--- config.mk ---
export PLATFORM = asap7
export DESIGN_NAME = mem_stage_hs
export DESIGN_NICKNAME = d
export VERILOG_FILES = /design/src/rtl/mem_stage_hs.sv
export SDC_FILE = /design/constraint.sdc
export NUM_CORES = 1
export LEC_CHECK = 0
export BUFFER_PORTS_ARGS = -buffer_cell BUFx2_ASAP7_75t_R
export CORE_UTILIZATION = 35
export CORNER = TC
export CTS_CLUSTER_SIZE = 25
export DETAILED_ROUTE_END_ITERATION = 8
export SKIP_CTS_REPAIR_TIMING = 1
export SLEW_MARGIN = 40
export SYNTH_ARGS = -nofsm -noshare
export SYNTH_HDL_FRONTEND = slang
export SYNTH_SLANG_ARGS = --single-unit
--- constraint.sdc ---
# times in ps, capacitances in fF
create_clock -name clk_i -period 865 [get_ports clk_i]
set_input_delay 43.25 -clock clk_i [delete_from_list [all_inputs] [get_ports clk_i]]
set_output_delay 43.25 -clock clk_i [all_outputs]
set_load 2 [all_outputs]
--- src/rtl/mem_stage_hs.sv ---
// rtl/mem_stage_hs.sv - memory stage with req/ack data bus, misaligned split and fault path
module mem_stage_hs #(
  parameter int XLEN             = 32,
  parameter int SPLIT_MISALIGNED = 1,
  parameter int TIMEOUT_CYCLES   = 255
) (
  input  logic              clk_i,
  input  logic              reset_i,
  input  logic              ex_valid_i,
  output logic              ex_ready_o,
  input  logic [XLEN-1:0]   ex_alu_res_i,
  input  logic [XLEN-1:0]   ex_mem_data_i,
  input  logic              ex_mem_rd_i,
  input  logic              ex_mem_wr_i,
  input  logic              ex_mem_signed_i,
  input  logic [1:0]        ex_mem_size_i,
  input  logic [4:0]        ex_rd_index_i,
  output logic              dreq_o,
  output logic              dwr_o,
  output logic [XLEN-1:0]   daddr_o,
  output logic [XLEN-1:0]   dwdata_o,
  output logic [XLEN/8-1:0] dbe_o,
  input  logic              dack_i,
  input  logic [XLEN-1:0]   drdata_i,
  input  logic              derr_i,
  output logic              mem_valid_o,
  output logic [4:0]        mem_rd_index_o,
  output logic [XLEN-1:0]   mem_result_o,
  output logic              mem_fault_o,
  output logic              mem_busy_o
);

  localparam int NB = XLEN / 8;
  localparam int OW = $clog2(NB);

  typedef enum logic [1:0] {IDLE, BEAT0, BEAT1} state_t;

  state_t            state_q, state_d;
  logic [XLEN-1:0]   addr_q, addr_d;
  logic [XLEN-1:0]   data_q, data_d;
  logic [XLEN-1:0]   rdata0_q, rdata0_d;
  logic              wr_q, wr_d;
  logic              signed_q, signed_d;
  logic [1:0]        size_q, size_d;
  logic              split_q, split_d;
  logic [31:0]       tmo_q, tmo_d;
  logic              dreq_q, dreq_d;
  logic              dwr_q, dwr_d;
  logic [XLEN-1:0]   daddr_q, daddr_d;
  logic [XLEN-1:0]   dwdata_q, dwdata_d;
  logic [NB-1:0]     dbe_q, dbe_d;
  logic              mem_valid_q, mem_valid_d;
  logic              mem_fault_q, mem_fault_d;
  logic [XLEN-1:0]   mem_result_q, mem_result_d;
  logic [4:0]        mem_rd_index_q, mem_rd_index_d;

  // Byte-enable span across two consecutive beats: low half is beat0, high half beat1.
  function automatic logic [2*NB-1:0] be_span(input logic [OW-1:0] off, input logic [1:0] size);
    logic [2*NB-1:0] base;
    case (size)
      2'd0:    base = (2*NB)'(8'h01);
      2'd1:    base = (2*NB)'(8'h03);
      2'd2:    base = (2*NB)'(8'h0F);
      default: base = (2*NB)'(8'hFF);
    endcase
    return base << off;
  endfunction

  // Store data positioned on byte lanes across two beats.
  function automatic logic [2*XLEN-1:0] data_span(input logic [XLEN-1:0] data,
                                                  input logic [OW-1:0] off);
    return {{XLEN{1'b0}}, data} << {off, 3'b000};
  endfunction

  // True when the access runs past the end of its naturally aligned word.
  function automatic logic crosses(input logic [OW-1:0] off, input logic [1:0] size);
    return (5'(off) + (5'd1 << size)) > 5'(NB);
  endfunction

  function automatic logic [XLEN-1:0] align(input logic [XLEN-1:0] a);
    return {a[XLEN-1:OW], {OW{1'b0}}};
  endfunction

  // Joins both beats, truncates to the access size and extends to XLEN.
  function automatic logic [XLEN-1:0] load_fmt(input logic [XLEN-1:0] b0,
                                               input logic [XLEN-1:0] b1,
                                               input logic [OW-1:0]   off,
                                               input logic [1:0]      size,
                                               input logic            sgn);
    logic [XLEN-1:0] raw;
    logic [XLEN-1:0] mask;
    logic            sbit;
    raw  = XLEN'({b1, b0} >> {off, 3'b000});
    mask = (XLEN'(1) << (7'd8 << size)) - XLEN'(1);
    case (size)
      2'd0:    sbit = raw[7];
      2'd1:    sbit = raw[15];
      2'd2:    sbit = raw[31];
      default: sbit = raw[XLEN-1];
    endcase
    return (raw & mask) | ({XLEN{sgn & sbit}} & ~mask);
  endfunction

  logic [2*NB-1:0]   be_in, be_lat;
  logic [2*XLEN-1:0] wd_in, wd_lat;
  logic              illegal_in, split_in, tmo_hit;

  assign be_in      = be_span(ex_alu_res_i[OW-1:0], ex_mem_size_i);
  assign wd_in      = data_span(ex_mem_data_i, ex_alu_res_i[OW-1:0]);
  assign be_lat     = be_span(addr_q[OW-1:0], size_q);
  assign wd_lat     = data_span(data_q, addr_q[OW-1:0]);
  assign split_in   = crosses(ex_alu_res_i[OW-1:0], ex_mem_size_i);
  // Simultaneous load and store is treated like an illegal size.
  assign illegal_in = ((ex_mem_size_i == 2'd3) && (XLEN == 32)) || (ex_mem_rd_i && ex_mem_wr_i);
  assign tmo_hit    = (TIMEOUT_CYCLES != 0) && ((tmo_q + 32'd1) == 32'(TIMEOUT_CYCLES));

  // Next-state, bus beat and WB result computation.
  always_comb begin
    state_d        = state_q;
    addr_d         = addr_q;
    data_d         = data_q;
    rdata0_d       = rdata0_q;
    wr_d           = wr_q;
    signed_d       = signed_q;
    size_d         = size_q;
    split_d        = split_q;
    tmo_d          = tmo_q;
    dreq_d         = dreq_q;
    dwr_d          = dwr_q;
    daddr_d        = daddr_q;
    dwdata_d       = dwdata_q;
    dbe_d          = dbe_q;
    mem_valid_d    = 1'b0;
    mem_fault_d    = 1'b0;
    mem_result_d   = mem_result_q;
    mem_rd_index_d = mem_rd_index_q;

    case (state_q)
      IDLE: begin
        if (ex_valid_i) begin
          mem_rd_index_d = ex_rd_index_i;
          if (!ex_mem_rd_i && !ex_mem_wr_i) begin
            mem_valid_d  = 1'b1;
            mem_result_d = ex_alu_res_i;
          end else begin
            addr_d   = ex_alu_res_i;
            data_d   = ex_mem_data_i;
            wr_d     = ex_mem_wr_i;
            signed_d = ex_mem_signed_i;
            size_d   = ex_mem_size_i;
            split_d  = split_in;
            if (illegal_in || (split_in && (SPLIT_MISALIGNED == 0))) begin
              mem_valid_d  = 1'b1;
              mem_fault_d  = 1'b1;
              mem_result_d = ex_alu_res_i;
            end else begin
              state_d  = BEAT0;
              tmo_d    = 32'd0;
              dreq_d   = 1'b1;
              dwr_d    = ex_mem_wr_i;
              daddr_d  = align(ex_alu_res_i);
              dbe_d    = be_in[NB-1:0];
              dwdata_d = wd_in[XLEN-1:0];
            end
          end
        end
      end

      BEAT0, BEAT1: begin
        if (dack_i) begin
          if (derr_i) begin
            state_d      = IDLE;
            dreq_d       = 1'b0;
            dwr_d        = 1'b0;
            mem_valid_d  = 1'b1;
            mem_fault_d  = 1'b1;
            mem_result_d = daddr_q;
          end else if ((state_q == BEAT0) && split_q) begin
            state_d  = BEAT1;
            tmo_d    = 32'd0;
            rdata0_d = drdata_i;
            daddr_d  = daddr_q + XLEN'(NB);
            dbe_d    = be_lat[2*NB-1:NB];
            dwdata_d = wd_lat[2*XLEN-1:XLEN];
          end else begin
            state_d      = IDLE;
            dreq_d       = 1'b0;
            dwr_d        = 1'b0;
            mem_valid_d  = 1'b1;
            if (wr_q) begin
              mem_result_d = addr_q;
            end else if (state_q == BEAT1) begin
              mem_result_d = load_fmt(rdata0_q, drdata_i, addr_q[OW-1:0], size_q, signed_q);
            end else begin
              mem_result_d = load_fmt(drdata_i, '0, addr_q[OW-1:0], size_q, signed_q);
            end
          end
        end else if (tmo_hit) begin
          state_d      = IDLE;
          dreq_d       = 1'b0;
          dwr_d        = 1'b0;
          mem_valid_d  = 1'b1;
          mem_fault_d  = 1'b1;
          mem_result_d = daddr_q;
        end else if (TIMEOUT_CYCLES != 0) begin
          tmo_d = tmo_q + 32'd1;
        end
      end

      default: begin
        state_d = IDLE;
        dreq_d  = 1'b0;
        dwr_d   = 1'b0;
      end
    endcase
  end

  // State and registered outputs; reset abandons any beat in flight.
  always_ff @(posedge clk_i or posedge reset_i) begin
    if (reset_i) begin
      state_q        <= IDLE;
      addr_q         <= '0;
      data_q         <= '0;
      rdata0_q       <= '0;
      wr_q           <= 1'b0;
      signed_q       <= 1'b0;
      size_q         <= 2'd0;
      split_q        <= 1'b0;
      tmo_q          <= 32'd0;
      dreq_q         <= 1'b0;
      dwr_q          <= 1'b0;
      daddr_q        <= '0;
      dwdata_q       <= '0;
      dbe_q          <= '0;
      mem_valid_q    <= 1'b0;
      mem_fault_q    <= 1'b0;
      mem_result_q   <= '0;
      mem_rd_index_q <= 5'd0;
    end else begin
      state_q        <= state_d;
      addr_q         <= addr_d;
      data_q         <= data_d;
      rdata0_q       <= rdata0_d;
      wr_q           <= wr_d;
      signed_q       <= signed_d;
      size_q         <= size_d;
      split_q        <= split_d;
      tmo_q          <= tmo_d;
      dreq_q         <= dreq_d;
      dwr_q          <= dwr_d;
      daddr_q        <= daddr_d;
      dwdata_q       <= dwdata_d;
      dbe_q          <= dbe_d;
      mem_valid_q    <= mem_valid_d;
      mem_fault_q    <= mem_fault_d;
      mem_result_q   <= mem_result_d;
      mem_rd_index_q <= mem_rd_index_d;
    end
  end

  assign ex_ready_o     = (state_q == IDLE);
  assign mem_busy_o     = (state_q != IDLE);
  assign dreq_o         = dreq_q;
  assign dwr_o          = dwr_q;
  assign daddr_o        = daddr_q;
  assign dwdata_o       = dwdata_q;
  assign dbe_o          = dbe_q;
  assign mem_valid_o    = mem_valid_q;
  assign mem_fault_o    = mem_fault_q;
  assign mem_result_o   = mem_result_q;
  assign mem_rd_index_o = mem_rd_index_q;

endmodule

==> run_results.csv, run 1 <==
group,metric,value,unit
timing,finClkSkew,8.48,ps
clocking,cts_tree,"built",
timing,fin_crit_sh,0.728,
min_path,hold_start,"ex_mem_data_i[1]",
logic_synthesis,synth_area,243,um2
critical_path,cp-start-kind,"flip-flop",
route,drcViolationCount,0,
critical_path,endpoint_kind,"flip-flop",
critical_path,path_class,"reg -> reg",
clocking,htreeDepth,1,
logic_synthesis,synthXorXnorAreaFrac,0.00857,
critical_path,reg2reg_depth,8,
timing,finalHoldViolations,0,
timing,period_needed,630,ps
floorplanning,die_h,28.4,um
grt,grt_start_max_net_pins,113,
timing,fin_hold_ws,2.36,ps
route,postRouteAntennaNets,0,
logic_synthesis,synth_compound_area_frac,0.341,
cells_and_area,layout.nets,2485,
job,drv_cap,0,
logic_synthesis,synthFlopType,"DFFASRHQNx1",
place,io_buffers,219,
logic_synthesis,synth_top_area_share,0.365,
route,drt_pass1_iterations,4,
route,via_per_inst,7.87,
logic_synthesis,avgSynthCellArea,0.131,um2
floorplanning,core,689,um2
route,drtIter0Drc,566,
clocking,cts_max_path_buffers,3,
clocking,cts.clk_slew.worst_paths,17,ps
power_and_ir_drop,power.total,1.55,mW
min_path,min-delay-path-class,"in -> reg",
clocking,clock_latency,88,ps
floorplanning,rows,97,
critical_path,crit_arrival,696,ps
clocking,numCtsBuffers,16,
grt,grt_pass1_wl,10400,um
timing,finalSetupViolations,0,
route,routed_wl,7250,um
floorplanning,die-area,805,um2
route,wl_m4,820,um
grt,grt_usage,0.102,
clocking,clockRootBuffer,"BUFx8",
logic_synthesis,yosysWarnings,1,
power_and_ir_drop,power.leakage,212,nW
floorplanning,die_x,28.4,um
power_and_ir_drop,vdd_drop_max,1.96,mV
cells_and_area,insertedDiodeCount,0,
timing,rsz0062_at_grt,"no",
cells_and_area,area_delta_synth_final,18.9,%
route,wl_per_cell,2.76,um
logic_synthesis,synth_comb_area_leader,"compound AO/OA/AOI/OAI gates",
critical_path,cp.required,931,ps
critical_path,reg2reg_from,"tmo_q[0]",
logic_synthesis,synthTopCellsByArea,"DFFASRHQNx1 (36%), OA21x2 (7.1%), AO21x1 (6.7%)",
grt,gr-total-overflow,0,
route,dr_wl_m3,3470,um
critical_path,startpoint,"tmo_q[0]",
logic_synthesis,synth-simple-area-share,0.200,
min_path,hold_end,"dwdata_o[17]",
logic_synthesis,netlist_instances,1863,
floorplanning,start_util,0.353,
logic_synthesis,synth_top_area_cell,"DFFASRHQNx1",
timing,max_freq,1590,MHz
logic_synthesis,synth.distinct_cells,43,
timing,slew_headroom,0.259,
clocking,cts_sinks,234,
logic_synthesis,synthAdderAreaFrac,0,
power_and_ir_drop,power.density,5340,nW/um2
floorplanning,io_pins,222,
logic_synthesis,synth-seq-cells,234,
cells_and_area,drive_gt1_frac,0.375,
logic_synthesis,synth-async-reset-ratio,1.00,
timing,slew_viol_final,0,
min_path,min_path_cells,4,
place,numPlacedInstances,2427,
critical_path,critPathMaxFanout,21,
critical_path,regToRegSetupSlack,235,ps
place,hpwl,5190,um
timing,setup_tns,0,ps
logic_synthesis,seq_area_frac_synth,0.365,
critical_path,reg2reg_to,"tmo_q[11]",
timing,tightest_slew,237,ps
status,outcome,"complete, no violations",
route,wl_m2,2800,um
place,place.gp.congestion,0.582,
cells_and_area,final_cells,2627,
route,vias,20685,
grt,grt_pass1_vias,17250,
## cell usage after synthesis, types with 2 or more instances
| library cell | number |
|---|---|
| XNOR2x2 | 9 |
| NAND3x1 | 2 |
| OA22x2 | 5 |
| AND5x1 | 2 |
| OA211x2 | 105 |
| AO22x1 | 9 |
| BUFx6f | 4 |
| OR4x1 | 23 |
| AND4x1 | 11 |
| NOR3x1 | 6 |
| BUFx12f | 2 |
| AO211x2 | 3 |
| AO32x1 | 16 |
| OAI21x1 | 51 |
| AOI211x1 | 9 |
| DFFASRHQNx1 | 234 |
| OR2x2 | 43 |
| OR5x1 | 11 |
| AO21x1 | 187 |
| INVx1 | 192 |
| BUFx2 | 144 |
| OAI22x1 | 16 |
| AND2x2 | 93 |
| AO31x2 | 6 |
| OA31x2 | 4 |
| OA21x2 | 170 |
| XOR2x2 | 4 |
| AND3x1 | 44 |
| BUFx3 | 7 |
| NOR2x1 | 39 |
| OR3x1 | 83 |
| AO221x1 | 47 |
| AOI22x1 | 38 |
| AOI221x1 | 11 |
| NAND2x1 | 178 |
| AOI21x1 | 48 |
## area by class of cell
class                      count  area [um2]
multi-input combinational   1277         134
clock buffer                  24        6.20
clock inverter                 4       0.335
tie                          236        10.3
inverter                     193        8.68
timing repair buffer         416        34.3
fill                        3486         399
sequential                   234        88.7
tap                          243        7.09
## critical path, cell delays in order (launching register included)
cell	delay, ps
DFFASRHQNx1	85
OR5x1	88
OR3x2	75
OR3x1	54
AO221x1	39
OR5x1	39
OR4x1	99
NAND2x2	79
OA211x2	44
## per-layer routing
| metal | share of wire | vias up | global-route usage |
|---|---|---|---|
| M6 | 0 | 0 | 0 |
| M1 | - | 7348 | - |
| M5 | 0.022 | 2 | 0.0169 |
| M4 | 0.11 | 167 | 0.0283 |
| M3 | 0.48 | 1500 | 0.198 |
| M2 | 0.39 | 11668 | 0.257 |
| M7 | 0 | - | 0 |
## through the flow
step	instance area (um2)	util	worst slack [ps]
3_5_place_dp	268	0.389	244
5_1_grt	289	0.420	218
3_3_place_gp	266	0.387	249
2_1_floorplan	254	-	178
4_1_cts	274	0.398	242
6_report	289	0.420	235
## sequential cells by signal, indices dropped and copies added, names as in the netlist, 2 cells and up
signal,cells
tmo_q,32
size_q,2
data_q,24
rdata0_q,32
state_q,2
addr_q,32
mem_rd_index_o,5
daddr_o,30
dbe_o,4
dwdata_o,32
mem_result_o,32
## cell families (layout without fill, tap and decap cells)
logic type             count (synthesis)  count (layout)
AND/OR/NAND/NOR                      538             538
XOR/XNOR                              13              13
AO/OA/AOI/OAI                        726             726
flip-flops                           234             234
buffers and inverters                350             637
other                                  2             236
## power breakdown
| group | switching, mW | internal, mW |
|---|---|---|
| registers | 0.104 | 0.450 |
| clock network | 0.123 | 0.151 |
| logic | 0.373 | 0.344 |
## worst max path at each step
stage               cells after the start         to
floorplan                               1  addr_q[0]
global placement                        8  tmo_q[11]
detailed placement                      8  tmo_q[11]
CTS                                     8  tmo_q[11]
global route                            8  tmo_q[11]
finish                                  8  tmo_q[11]
## placed cells by master (no fill, tap or decap), types with 5 or more instances in the layout
cell type	instances
NOR3x1	6
OR3x1	83
BUFx8	7
AO221x1	47
TIEHIx1	234
AND4x1	11
DFFASRHQNx1	234
OR4x1	23
INVx1	188
AOI221x1	11
AO21x1	187
AO31x2	6
AOI211x1	9
OAI21x1	51
AOI22x1	38
OA211x2	105
BUFx3	9
BUFx2	381
BUFx16f	21
OR5x1	11
OA21x2	170
BUFx6f	11
AO22x1	9
XNOR2x2	9
AND2x2	93
OR2x2	43
OA22x2	5
AO32x1	16
AND3x1	44
NOR2x1	39
OAI22x1	16
AOI21x1	48
NAND2x1	178
Power figures use the tool's default switching activity.
==> inputs of run 2 (changes only) <==
Clock period 865 ps to 625 ps, I/O delays scaled along.
==> run_results.csv, run 2 (synthesis results as in run 1) <==
group,metric,value,unit
critical_path,path_class,"reg -> reg",
route,wl_per_cell,2.68,um
route,dr_wl_m3,3460,um
timing,rsz0062_at_grt,"no",
critical_path,endpoint_kind,"flip-flop",
power_and_ir_drop,vdd_drop_max,3.09,mV
critical_path,crit_arrival,641,ps
timing,setup_tns,0,ps
critical_path,cp.required,695,ps
critical_path,endpoint,"tmo_q[11]",
place,place.gp.congestion,0.592,
route,vias,21048,
route,via_per_inst,7.74,
power_and_ir_drop,power.leakage,220,nW
floorplanning,die-area,805,um2
status,outcome,"complete, no violations",
timing,tightest_slew,186,ps
route,drt_pass1_iterations,5,
floorplanning,io_pins,222,
route,wl_m2,2800,um
clocking,numCtsBuffers,17,
cells_and_area,final_common_cell,"BUFx2",
power_and_ir_drop,power.density,7290,nW/um2
critical_path,startpoint,"tmo_q[15]",
route,drcViolationCount,0,
critical_path,regToRegSetupSlack,54,ps
grt,gr-total-overflow,0,
floorplanning,die_x,28.4,um
critical_path,reg2reg_depth,8,
cells_and_area,area_delta_synth_final,21.8,%
job,drv_cap,0,
timing,fin_hold_ws,2.71,ps
critical_path,cp-start-kind,"flip-flop",
min_path,min-delay-path-class,"in -> reg",
clocking,clock_latency,91,ps
route,top_layer,"M5",
floorplanning,rows,97,
cells_and_area,fillers,3598,
timing,slew_headroom,0.420,
timing,finalSetupViolations,0,
timing,period_needed,571,ps
route,wl_m4,805,um
clocking,clockRootBuffer,"BUFx8",
floorplanning,die_h,28.4,um
clocking,cts.clk_slew.worst_paths,22,ps
grt,grt_pass1_wl,10300,um
route,postRouteAntennaNets,0,
clocking,htreeDepth,1,
critical_path,reg2reg_to,"tmo_q[11]",
grt,grt_usage,0.101,
timing,slew_viol_final,0,
floorplanning,start_util,0.353,
cells_and_area,insertedDiodeCount,0,
timing,finalHoldViolations,0,
timing,fin_crit_sh,0.914,
route,drtIter0Drc,598,
place,io_buffers,219,
route,routed_wl,7290,um
grt,grt_start_max_net_pins,112,
critical_path,reg2reg_from,"tmo_q[15]",
cells_and_area,drive_gt1_frac,0.398,
cells_and_area,layout.nets,2575,
clocking,cts_tree,"built",
floorplanning,core,689,um2
clocking,cts_sinks,234,
critical_path,critPathMaxFanout,17,
timing,max_freq,1750,MHz
place,hpwl,5100,um
timing,finClkSkew,10.6,ps
grt,grt_pass1_vias,17009,
cells_and_area,final_cell_mix,"BUFx2 (464), DFFASRHQNx1 (234), TIEHIx1 (234)",
clocking,cts_max_path_buffers,3,
run 2: critical path: stages, from the launching register on:
cell	delay, ps
DFFASRHQNx1	89
OR5x1	90
OR4x1	61
OR3x1	42
AO221x1	34
OR4x1	45
OR4x1	77
NAND2x2	65
OA211x2	42
run 2: layout make-up:
cell class,count,area [um2],area share
clock buffer,25,6.17,0.0208
clock inverter,5,0.627,0.00212
inverter,193,8.69,0.0293
multi-input combinational,1277,134,0.451
sequential,234,88.7,0.299
tap,243,7.09,0.0239
tie,236,10.3,0.0348
timing repair buffer,505,41.1,0.139
run 2: where the power goes:
part / leakage [nW] / switching [mW] / internal (mW)
Clock: 10.3 / 0.179 / 0.210
Combinational: 167 / 0.520 / 0.492
Sequential: 42.1 / 0.139 / 0.622
Total: 220 / 0.838 / 1.32
run 2: worst min-delay path by stage:
stage	from	end	slack, ps	depth (start not counted)
2_1_floorplan	ex_alu_res_i[8]	daddr_o[8]	39	2
3_3_place_gp	reset_i	dwdata_o[26]	56	2
3_5_place_dp	reset_i	dwdata_o[26]	55	2
4_1_cts	reset_i	dwdata_o[26]	-46	2
5_1_grt	ex_mem_data_i[4]	dwdata_o[4]	0.02	4
6_report	ex_alu_res_i[16]	daddr_o[16]	3	5
run 2: per-layer routing:
layer,vias to the layer above,global-route usage
M4,215,0.0248
M6,0,0
M1,7529,-
M5,0,0.0208
M2,11769,0.255
M3,1535,0.196
M7,-,0
run 2: stage by stage:
step	cells	utilization	total power [mW]	area, um2	setup slack (ps)
finish	2718	0.430	2.16	296	53.6
global route	2718	0.430	2.24	296	53.1
CTS	2465	0.399	2.11	275	69.4
detailed placement	2435	0.390	1.72	268	67.9
global placement	2433	0.389	1.71	268	73.9
floorplan	2097	-	1.50	254	143
